<file path="config.mk">
export PLATFORM = asap7
export DESIGN_NAME = s2p_link_scheduler
export DESIGN_NICKNAME = d
export VERILOG_FILES = /design/src/rtl/s2p_pkg.sv /design/src/rtl/s2p_rr_arb.sv /design/src/rtl/s2p_link_scheduler.sv
export SDC_FILE = /design/constraint.sdc
export NUM_CORES = 1
export LEC_CHECK = 0
export BUFFER_PORTS_ARGS = -buffer_cell BUFx2_ASAP7_75t_R
export CORE_AREA = 1.2 1.2 9 9.2
export CORNER = WC
export DETAILED_ROUTE_END_ITERATION = 10
export DIE_AREA = 0 0 10.2 10.4
export PLACE_DENSITY = 0.75
export SLEW_MARGIN = 20
export SYNTH_ARGS = -nofsm -noshare
export SYNTH_HDL_FRONTEND = slang
export SYNTH_SLANG_ARGS = --single-unit
</file>
<file path="constraint.sdc">
# times in ps, capacitances in fF
create_clock -name clk -period 410 [get_ports clk]
set_input_delay 82 -clock clk [delete_from_list [all_inputs] [get_ports clk]]
set_output_delay 82 -clock clk [all_outputs]
set_load 5 [all_outputs]
</file>
<file path="src/rtl/s2p_pkg.sv">
`default_nettype none
// +----------------------------------------------------------------------+
// | s2p_pkg                                                              |
// | Shared types and defaults for the serial-to-parallel link scheduler. |
// | Revision: 1.0                                                        |
// +----------------------------------------------------------------------+
package s2p_pkg;

   localparam int S2P_DATA_W = 15;

   typedef enum logic [1:0] {
      ST_IDLE     = 2'd0,
      ST_SHIFT    = 2'd1,
      ST_WAIT_RDY = 2'd2,
      ST_GAP      = 2'd3
   } state_t;

   typedef logic owner_t;

endpackage
`default_nettype wire

</file>
<file path="src/rtl/s2p_rr_arb.sv">
`default_nettype none
// +----------------------------------------------------------------------+
// | s2p_rr_arb                                                           |
// | Two-way round-robin arbiter; the pointer moves only on a grant.      |
// | Revision: 1.0                                                        |
// +----------------------------------------------------------------------+
module s2p_rr_arb
   import s2p_pkg::*;
(
   input  logic       clk,
   input  logic       rst_n,
   input  logic [1:0] req,
   input  logic       grant_en,
   output logic [1:0] grant
);

   owner_t     r_last;
   logic [1:0] w_grant;

   // On a tie the requester that did not win last time takes the grant.
   always_comb begin
      w_grant = 2'b00;
      if (grant_en) begin
         w_grant[0] = req[0] & (~req[1] | r_last);
         w_grant[1] = req[1] & (~req[0] | ~r_last);
      end
   end

   assign grant = w_grant;

   // Reset as if requester 1 won last, so requester 0 wins the first tie.
   always_ff @(posedge clk) begin
      if (!rst_n) begin
         r_last <= 1'b1;
      end else if (|w_grant) begin
         r_last <= w_grant[1];
      end
   end

endmodule
`default_nettype wire

</file>
<file path="src/rtl/s2p_link_scheduler.sv">
`default_nettype none
// +----------------------------------------------------------------------+
// | s2p_link_scheduler                                                   |
// | Arbitrates two requesters and shifts the winning word MSB-first onto |
// | the converter serial pins. S2P_READY_CHECK_EN adds the ready wait.   |
// | Revision: 1.0                                                        |
// +----------------------------------------------------------------------+
module s2p_link_scheduler
   import s2p_pkg::*;
#(
   parameter int DATA_W  = S2P_DATA_W,
   parameter int DIV     = 4,
   parameter int TIMEOUT = 64,
   parameter int GAP     = 4
) (
   input  logic              clk,
   input  logic              rst_n,
   input  logic [1:0]        req,
   input  logic [DATA_W-1:0] data0,
   input  logic [DATA_W-1:0] data1,
   output logic [1:0]        ack,
   output logic [1:0]        done,
   output logic              err,
   output logic              busy,
   output logic              ser_clk,
   output logic              ser_data,
   input  logic              ser_ready
);

   localparam int DIV_W = $clog2(DIV + 1);
   localparam int BIT_W = $clog2(DATA_W);
   localparam int GAP_W = $clog2(GAP + 1);

   localparam logic [DIV_W-1:0] c_div_last = DIV_W'(DIV - 1);
   localparam logic [BIT_W-1:0] c_bit_last = BIT_W'(DATA_W - 1);
   localparam logic [GAP_W-1:0] c_gap_last = GAP_W'(GAP - 1);

   state_t              r_state;
   owner_t              r_owner;
   logic [DATA_W-2:0]   r_shift;
   logic [DIV_W-1:0]    r_div;
   logic [BIT_W-1:0]    r_bit;
   logic [GAP_W-1:0]    r_gap;
   logic [1:0]          w_grant;
   logic [DATA_W-1:0]   w_data;

`ifdef S2P_READY_CHECK_EN
   localparam int WAIT_W = $clog2(TIMEOUT + 1);
   localparam logic [WAIT_W-1:0] c_wait_last = WAIT_W'(TIMEOUT - 1);
   logic [WAIT_W-1:0]   r_wait;
`else
   logic                w_unused;
   assign w_unused = ser_ready & (TIMEOUT > 0);
`endif

   s2p_rr_arb u_arb (
      .clk      (clk),
      .rst_n    (rst_n),
      .req      (req),
      .grant_en (r_state == ST_IDLE),
      .grant    (w_grant)
   );

   assign w_data = w_grant[1] ? data1 : data0;

   always_ff @(posedge clk) begin
      if (!rst_n) begin
         r_state  <= ST_IDLE;
         r_owner  <= 1'b0;
         r_shift  <= '0;
         r_div    <= '0;
         r_bit    <= '0;
         r_gap    <= '0;
`ifdef S2P_READY_CHECK_EN
         r_wait   <= '0;
`endif
         ack      <= 2'b00;
         done     <= 2'b00;
         err      <= 1'b0;
         busy     <= 1'b0;
         ser_clk  <= 1'b0;
         ser_data <= 1'b0;
      end else begin
         ack  <= 2'b00;
         done <= 2'b00;
         err  <= 1'b0;
         case (r_state)
            ST_IDLE: begin
               if (|w_grant) begin
                  ack      <= w_grant;
                  r_owner  <= w_grant[1];
                  ser_data <= w_data[DATA_W-1];
                  r_shift  <= w_data[DATA_W-2:0];
                  r_div    <= '0;
                  r_bit    <= c_bit_last;
                  ser_clk  <= 1'b0;
                  busy     <= 1'b1;
                  r_state  <= ST_SHIFT;
               end
            end
            ST_SHIFT: begin
               if (r_div == c_div_last) begin
                  r_div <= '0;
                  if (!ser_clk) begin
                     ser_clk <= 1'b1;
                  end else begin
                     ser_clk <= 1'b0;
                     if (r_bit == '0) begin
                        ser_data <= 1'b0;
`ifdef S2P_READY_CHECK_EN
                        r_wait   <= '0;
                        r_state  <= ST_WAIT_RDY;
`else
                        done[r_owner] <= 1'b1;
                        r_gap    <= '0;
                        r_state  <= ST_GAP;
`endif
                     end else begin
                        // Next bit goes out together with the falling edge.
                        r_bit    <= r_bit - 1'b1;
                        ser_data <= r_shift[DATA_W-2];
                        r_shift  <= {r_shift[DATA_W-3:0], 1'b0};
                     end
                  end
               end else begin
                  r_div <= r_div + 1'b1;
               end
            end
`ifdef S2P_READY_CHECK_EN
            ST_WAIT_RDY: begin
               if (ser_ready) begin
                  done[r_owner] <= 1'b1;
                  r_gap         <= '0;
                  r_state       <= ST_GAP;
               end else if (r_wait == c_wait_last) begin
                  done[r_owner] <= 1'b1;
                  err           <= 1'b1;
                  r_gap         <= '0;
                  r_state       <= ST_GAP;
               end else begin
                  r_wait <= r_wait + 1'b1;
               end
            end
`endif
            ST_GAP: begin
               if (r_gap == c_gap_last) begin
                  busy    <= 1'b0;
                  r_state <= ST_IDLE;
               end else begin
                  r_gap <= r_gap + 1'b1;
               end
            end
            default: begin
               busy    <= 1'b0;
               ser_clk <= 1'b0;
               r_state <= ST_IDLE;
            end
         endcase
      end
   end

endmodule
`default_nettype wire

</file>
==> results of run 1 <==
[cell usage after synthesis (2+ instances only)]
cell      instances
AOI21x1           4
OR4x1             2
BUFx3            11
AO32x1           16
AO21x1            7
BUFx6f            2
BUFx5             2
AND3x1            6
OA211x2           7
AND2x2           21
AO221x1          13
OR2x2             3
BUFx2            17
INVx1            36
DFFHQNx1         35
OA21x2           10
OR5x2             3
OAI21x1           3
OR3x1            14
AND4x2            2
NAND2x1           5
AND4x1            4
NOR2x1            9
[power by group]
| part | total, µW | leakage, µW | internal [µW] | switching [µW] |
|---|---|---|---|---|
| Combinational | 35.5 | 0.257 | 18.8 | 16.5 |
| Clock | 37.9 | 0.00672 | 12.4 | 25.5 |
| Sequential | 87.6 | 0.0952 | 85.1 | 2.38 |
[cells in the final DEF (no fill, tap or decap)]
cell type / n
AND4x1: 4
OR4x1: 2
OA21x2: 10
NOR2x1: 8
OR2x2: 3
AO22x1: 1
AND2x4: 1
BUFx2: 59
NAND2x1: 5
DFFHQNx2: 1
OR5x2: 3
AO211x2: 1
AO21x2: 1
OR5x1: 1
INVx1: 36
AOI22x1: 1
AND2x2: 21
AND4x2: 2
DFFHQNx1: 34
AO21x1: 7
OAI21x1: 3
AND3x1: 6
OR3x1: 14
AO221x1: 13
AO32x1: 16
AOI21x1: 4
TIELOx1: 1
NOR2x2: 1
INVx3: 1
OA211x2: 7
[state kept, by name (all words and copies together), names as in the netlist, 2 cells and up]
signal / cells
r_div: 3
r_state: 2
r_shift: 14
ack: 2
r_gap: 3
done: 2
r_bit: 4
[per-layer routing]
layer / part of all wire [%] / vias to the layer above / GRT usage [%]
M6: 0 / 0 / 0
M4: 11 / 33 / 2.70
M3: 45 / 144 / 12.1
M5: 5.8 / 0 / 2.80
M7: 0 / - / 0
M2: 38 / 1105 / 14.8
M1: - / 881 / -
[path summary, 6_finish.rpt]
| check | end | cells past startpoint | slack [ps] | start |
|---|---|---|---|---|
| setup / recovery | r_shift[9] | 5 | 18 | r_state[0] |
| hold / removal | ack[0] | 2 | 36 | req[0] |
| setup reg to reg | r_shift[9] | 5 | 18 | r_state[0] |
| hold reg to reg | done[0] | 1 | 82 | r_owner |
[worst max-delay path: cells and delay by family (launching register included)]
kind                   cells  cell delay (ps)
AND/OR/NAND/NOR            2              108
flip-flops                 1              108
AO/OA/AOI/OAI              2              103
buffers and inverters      1               49
[logic make-up (layout without fill, tap and decap cells)]
logic type             Yosys count  count (layout)  share of synthesized area, %
other                            1               1                         0.151
flip-flops                      35              35                          35.3
buffers and inverters           69              96                          15.3
AO/OA/AOI/OAI                   64              64                          26.5
AND/OR/NAND/NOR                 71              71                          22.8
[final cells by class]
type                            count  area [µm²]  share of cell area, %
Clock inverter                      1      0.0729                  0.227
Inverter                           36        1.57                   4.89
Clock buffer                        6       0.437                   1.36
Multi-Input combinational cell    135        14.3                   44.4
Sequential cell                    35        10.2                   31.8
Tap cell                           58        1.69                   5.26
Tie cell                            1      0.0437                  0.136
Timing Repair Buffer               53        3.86                   12.0
[metrics by stage]
step                      instance area (µm²)  hold slack, ps  std cells
final                                    32.2            35.9        325
after global routing                     32.2            28.0        325
after CTS                                32.2            32.9        325
after detailed placement                 31.6            83.2        318
after global placement                   31.6            83.9        318
after floorplan                          28.9            81.2        240
[what timing repair did]
action                                  4_1_cts  5_1_grt
setup buffers                                 0        0
resized for setup                             1        1
endpoints found under the hold margin         0        0
gates cloned                                  0        0
endpoints found under the setup margin        3        5
pin swaps                                     0        0
==> reports/metrics.yaml, run 1 <==
die_area_um2: 106
ys_seq_area_share_pct: 35.3
ys_async_sr_fraction_pct: 0
wl_um: 548
setup_violations: 0
cts-htree-levels: 2
die_h_um: 10.4
ys.flop_type: "DFFHQNx1"
yosys.area.top_type: "DFFHQNx1"
max_stage_delay_ps: 108
grt_overflow: 0
cts.sinks: 35
cts_tree: "built"
fin_nets: 302
critPathKind: "reg -> reg"
port-buffer-count: 40
routed_via_density: 6.66
clock_latency_ps: 77
peakVddDrop_mv: 1.35
coreArea_um2: 60.5
hold_viol: 0
m4_length_um: 60
status: "complete, no violations"
rows: 29
post-route-period-util_pct: 95.6
arrival_ps: 448
pin_count: 43
ant_nets: 0
hold_buffers: 0
place.gp.congestion: 0.530
slowest_stage: "DFFHQNx1"
synth.area.top_cells: "DFFHQNx1 35%, AO221x1 6.6%, AO32x1 6.5%"
drv_cap: 0
critical_path.endpoint_type: "flop"
p_leak_uw: 0.359
dr.pass1.iters: 4
synth_warnings: 1
postLayoutCoreUtil_pct: 53.2
grt_pass1_vias: 2088
syn_inst: 240
synthToLayoutAreaGrowth_pct: 11.4
max_clock_freq_mhz: 2550
synthesis.nets: 275
tightestPinTransition_ps: 117
finalPower_uw: 161
place_ws_ps: 5.67
netlist_area_um2: 28.9
synth_top_area_share_pct: 35.3
drtIter0Drc: 73
grt_max_degree: 18
cts_root_buf: "BUFx2"
path_max_fanout: 13
die_width_um: 10.2
setup_ws_ps: 17.9
clockBufferDepth: 2
avgSynthCellArea_um2: 0.120
maxSlewHeadroom_pct: 63.4
setup_tns_ps: 0
track_usage_pct: 6.58
grt_pass1_wl_um: 906
rsz0062_at_grt: "no"
via_count: 2163
power_density_mw_per_mm2: 5000
wl_m2_um: 206
crit_chain: "INVx1, AND2x2, AO21x2, AND2x4, AO32x1"
layout_min_cycle_time_ps: 392
initial_utilization_pct: 47.8
drive_above_1_share_pct: 41.6
numCtsBuffers: 5
fill_cells: 347
drv_slew: 0
wl_m3_um: 248
antenna_cells: 0
ys_ff_latch: 35
ys_types: 31
finClkSkew_ps: 7.91
hpwl_um: 412
required_ps: 466
wire_per_inst_um: 1.69
clk_pin_slew_ps: 50
hold_class: "in -> reg"
worstSetupStartpointType: "flop"
drc: 0
Note: power is estimated with default switching activity, not from simulation.
==> run 2, diff against run 1 <==
- CTS_BUF_LIST: default -> BUFx16f_ASAP7_75t_R
- PLACE_DENSITY: 0.75 -> 0.72
- clock period: 410 -> 470 ps (I/O delays scaled with it)
==> run 2 against run 1 <==
Net effect:
- worst setup slack improved by 15 ps
- flip-flop and latch count unchanged
- cell count fell by 0.92%
- fmax decreased by 10%
- first-iteration DRC count decreased by 18%
- critical path type unchanged
==> reports/metrics.yaml, run 2 (synthesis results as in run 1) <==
track_usage_pct: 6.50
peakVddDrop_mv: 2.55
synthToLayoutAreaGrowth_pct: 14.5
cts.sinks: 35
final_common_cell: "BUFx2"
wl_um: 543
critPathKind: "reg -> reg"
pin_count: 43
routed_via_density: 6.68
fin_nets: 298
clock_latency_ps: 55
worstSetupStartpointType: "flop"
grt_overflow: 0
setup_tns_ps: 0
max_clock_freq_mhz: 2290
post-route-period-util_pct: 93.0
clockBufferDepth: 2
coreArea_um2: 60.5
drv_slew: 0
reg.largest.list: "r_shift x14, r_bit x4"
maxSlewHeadroom_pct: 60.0
hpwl_um: 401
setup_violations: 0
hold_buffers: 0
cts_root_buf: "BUFx16f"
rows: 29
drtIter0Drc: 60
drc: 0
grt_max_degree: 20
cts-htree-levels: 2
hold_class: "in -> reg"
wire_per_inst_um: 1.69
numCtsBuffers: 5
layout_min_cycle_time_ps: 437
cts_tree: "built"
clk_pin_slew_ps: 14
hold_viol: 0
p_leak_uw: 0.382
top_register: "r_shift"
final_cell_mix: "49 x BUFx2, 37 x INVx1, 35 x DFFHQNx1"
dr.pass1.iters: 4
cts_setup_buffers: 0
die_width_um: 10.2
required_ps: 503
die_h_um: 10.4
largest_register_ffs: 14
rsz0062_at_grt: "no"
path_max_fanout: 13
drive_above_1_share_pct: 39.8
place.gp.congestion: 0.530
initial_utilization_pct: 47.8
tightestPinTransition_ps: 128
critical_path.endpoint_type: "flop"
antenna_cells: 0
status: "complete, no violations"
fill_cells: 335
finClkSkew_ps: 2.84
drv_cap: 0
power_density_mw_per_mm2: 5890
die_area_um2: 106
via_count: 2150
grt_pass1_vias: 1974
post_cts_resize_count: 0
grt_pass1_wl_um: 885
arrival_ps: 470
port-buffer-count: 40
hold_ws_ps: 73.9
ant_nets: 0
-- run 2: cell types whose count changed in the layout (fill, tap and decap cells not counted), sizes merged --
cell	before	now
BUF	59	54
INV	37	39
-- run 2: cell type report --
class / count / area [µm²] / area share, %
multi-input cells: 135 / 14.2 / 43.0
clock inverters: 3 / 0.146 / 0.441
flip-flops and latches: 35 / 10.2 / 30.9
tie cells: 1 / 0.0437 / 0.132
inverters: 36 / 1.59 / 4.81
clock buffers: 5 / 1.60 / 4.85
well taps: 58 / 1.69 / 5.11
repair buffers: 49 / 3.57 / 10.8
-- run 2: power by group --
part / switching (µW) / total (µW) / internal (µW) / leakage (µW)
logic: 13.8 / 30.2 / 16.2 / 0.250
registers: 2.32 / 78.0 / 75.6 / 0.0948
clock network: 28.1 / 86.4 / 58.2 / 0.0368
-- run 2: final timing paths --
kind                            startpoint    endpoint  slack [ps]  depth (start not counted)
worst max-delay path            r_state[0]  r_shift[5]          33                          5
worst min-delay path                 rst_n    r_bit[3]          74                          2
worst max register to register  r_state[0]  r_shift[5]          33                          5
worst min register to register     r_owner     done[0]          87                          1
-- run 2: per-layer routing --
layer / vias to the layer above / GRT usage (%) / wire (µm)
M7: - / 0 / 0
M6: 0 / 0 / 0
M5: 0 / 2.96 / 34
M4: 32 / 2.54 / 51
M3: 136 / 11.3 / 238
M2: 1108 / 15.3 / 218
M1: 874 / - / -
-- run 2: worst max-delay path, cell delays in order, from the launching register on --
cell and delay [ps]:
DFFHQNx1 115, INVx2 52, AND2x2 57, AO21x2 59, NOR2x1 70, AO32x1 59
-- run 2: through the flow --
stage | cells | setup WS [ps] | util [%] | total power [µW] | area [µm²]
global placement | 314 | 11.5 | 51.8 | 110 | 31.3
global route | 322 | 15.1 | 54.7 | 200 | 33.1
floorplan | 240 | 45.4 | - | 107 | 28.9
CTS | 322 | 12.3 | 54.7 | 195 | 33.1
detailed placement | 314 | 7.86 | 51.8 | 110 | 31.3
finish | 322 | 33.1 | 54.7 | 195 | 33.1
==> run 3, diff against run 2 <==
- BUFFER_PORTS_ARGS: -buffer_cell BUFx2_ASAP7_75t_R -> -buffer_cell BUFx3_ASAP7_75t_R
==> run 3 against run 2 <==
Net effect:
- fmax is 3.5% higher
- worst hold slack worse by 2.0 ps
- non-clock buffer count is 2 lower
- critical path depth stayed put
- flip-flop and latch count stayed put
- via count is 0.47% higher
- critical path type unchanged
- cell count is 0.62% lower
- global-route usage is 0.19 points higher
- total power is 13% higher
- cell area is 3.0% higher
- combinational power is 5% higher
- largest cell class unchanged
- core utilization is 1.6 points higher
- critical endpoint is now r_shift[11]
==> reports/metrics.yaml, run 3 (synthesis results as in run 1) <==
status: "complete, no violations"
ant_nets: 0
p_leak_uw: 0.415
synthToLayoutAreaGrowth_pct: 17.9
grt_pass1_wl_um: 931
grt_overflow: 0
drv_slew: 0
hold_depth: 2
max_clock_freq_mhz: 2370
layout_min_cycle_time_ps: 422
grt_pass1_vias: 2121
numCtsBuffers: 5
critical_path.endpoint_type: "flop"
cts-htree-levels: 2
die_h_um: 10.4
cts_setup_buffers: 0
fin_nets: 296
tightestPinTransition_ps: 131
initial_utilization_pct: 47.8
drc: 0
cts.sinks: 35
coreArea_um2: 60.5
clock_latency_ps: 55
rsz0062_at_grt: "no"
dr.pass1.iters: 4
seq_area_um2: 10.2
wl_m3_um: 244
wl_m2_um: 197
cts_tree: "built"
place_area_um2: 31.8
die_width_um: 10.2
hold_buffers: 0
hold_class: "in -> reg"
hold_viol: 0
antenna_cells: 0
rr_worst_depth: 5
fill_cells: 353
wl_um: 542
critPathKind: "reg -> reg"
via_count: 2160
grt_max_degree: 22
routed_via_density: 6.75
required_ps: 504
clk_pin_slew_ps: 15
largest_register_ffs: 14
maxSlewHeadroom_pct: 59.1
die_area_um2: 106
drtIter0Drc: 70
clockBufferDepth: 2
port-buffer-count: 40
reg.largest.list: "r_shift x14, r_bit x4"
drv_cap: 0
final_cell_mix: "41 x BUFx3, 36 x INVx1, 35 x DFFHQNx1"
setup_violations: 0
cts_root_buf: "BUFx16f"
power_density_mw_per_mm2: 6470
postLayoutCoreUtil_pct: 56.3
track_usage_pct: 6.69
final_common_cell: "BUFx3"
post_cts_resize_count: 0
drive_above_1_share_pct: 39.7
rows: 29
peakVddDrop_mv: 1.93
m4_length_um: 65
worstSetupStartpointType: "flop"
finalPower_uw: 220
place.gp.congestion: 0.528
hpwl_um: 396
path_max_fanout: 13
finClkSkew_ps: 2.73
fin_area_um2: 34.1
wire_per_inst_um: 1.69
top_register: "r_shift"
multiInputGateArea_um2: 14.2
pin_count: 43
setup_tns_ps: 0
arrival_ps: 456
post-route-period-util_pct: 89.8
[run 3: cell types whose count changed in the layout (fill, tap and decap cells not counted)]
cell,previous run,this run
INVx2,2,1
BUFx2,49,6
BUFx3,0,41
INVx1,37,36
BUFx16f,5,7
[run 3: layer usage]
metal / GRT usage, % / part of all wire (%)
M4: 2.78 / 12
M7: 0 / 0
M2: 15.6 / 36
M5: 2.92 / 6.3
M3: 11.8 / 45
M6: 0 / 0
[run 3: stage by stage]
step                hold slack [ps]  setup WS [ps]  std cells
detailed placement             86.6           46.1        312
global route                   73.5           26.7        320
finish                         71.9           47.9        320
CTS                            71.4           49.1        320
global placement               86.9           48.8        312
floorplan                      81.2           45.4        240
[run 3: power breakdown]
part / internal, µW / switching (µW) / leakage, µW
Combinational: 17.6 / 13.9 / 0.270
Sequential: 75.6 / 2.23 / 0.0948
Clock: 80.3 / 30.5 / 0.0502
Total: 173 / 46.7 / 0.415
[run 3: area by class of cell]
class / instances / share of cell area (%)
flip-flops and latches: 35 / 30.0
well taps: 58 / 4.97
tie cells: 1 / 0.128
clock inverters: 1 / 0.171
inverters: 36 / 4.62
multi-input cells: 135 / 41.7
clock buffers: 7 / 6.59
repair buffers: 47 / 11.8
[run 3: final timing paths]
check,to,slack [ps],start
worst max-delay path,r_shift[11],48,r_state[0]
worst min-delay path,ack[0],72,req[0]
worst max register to register,r_shift[11],48,r_state[0]
worst min register to register,done[0],87,r_owner
[run 3: worst max-delay path, cell delays in order (launching register included)]
cell and delay (ps):
DFFHQNx1 104, INVx1 50, AND2x2 56, AO21x2 59, NOR2x1 70, AO32x1 60
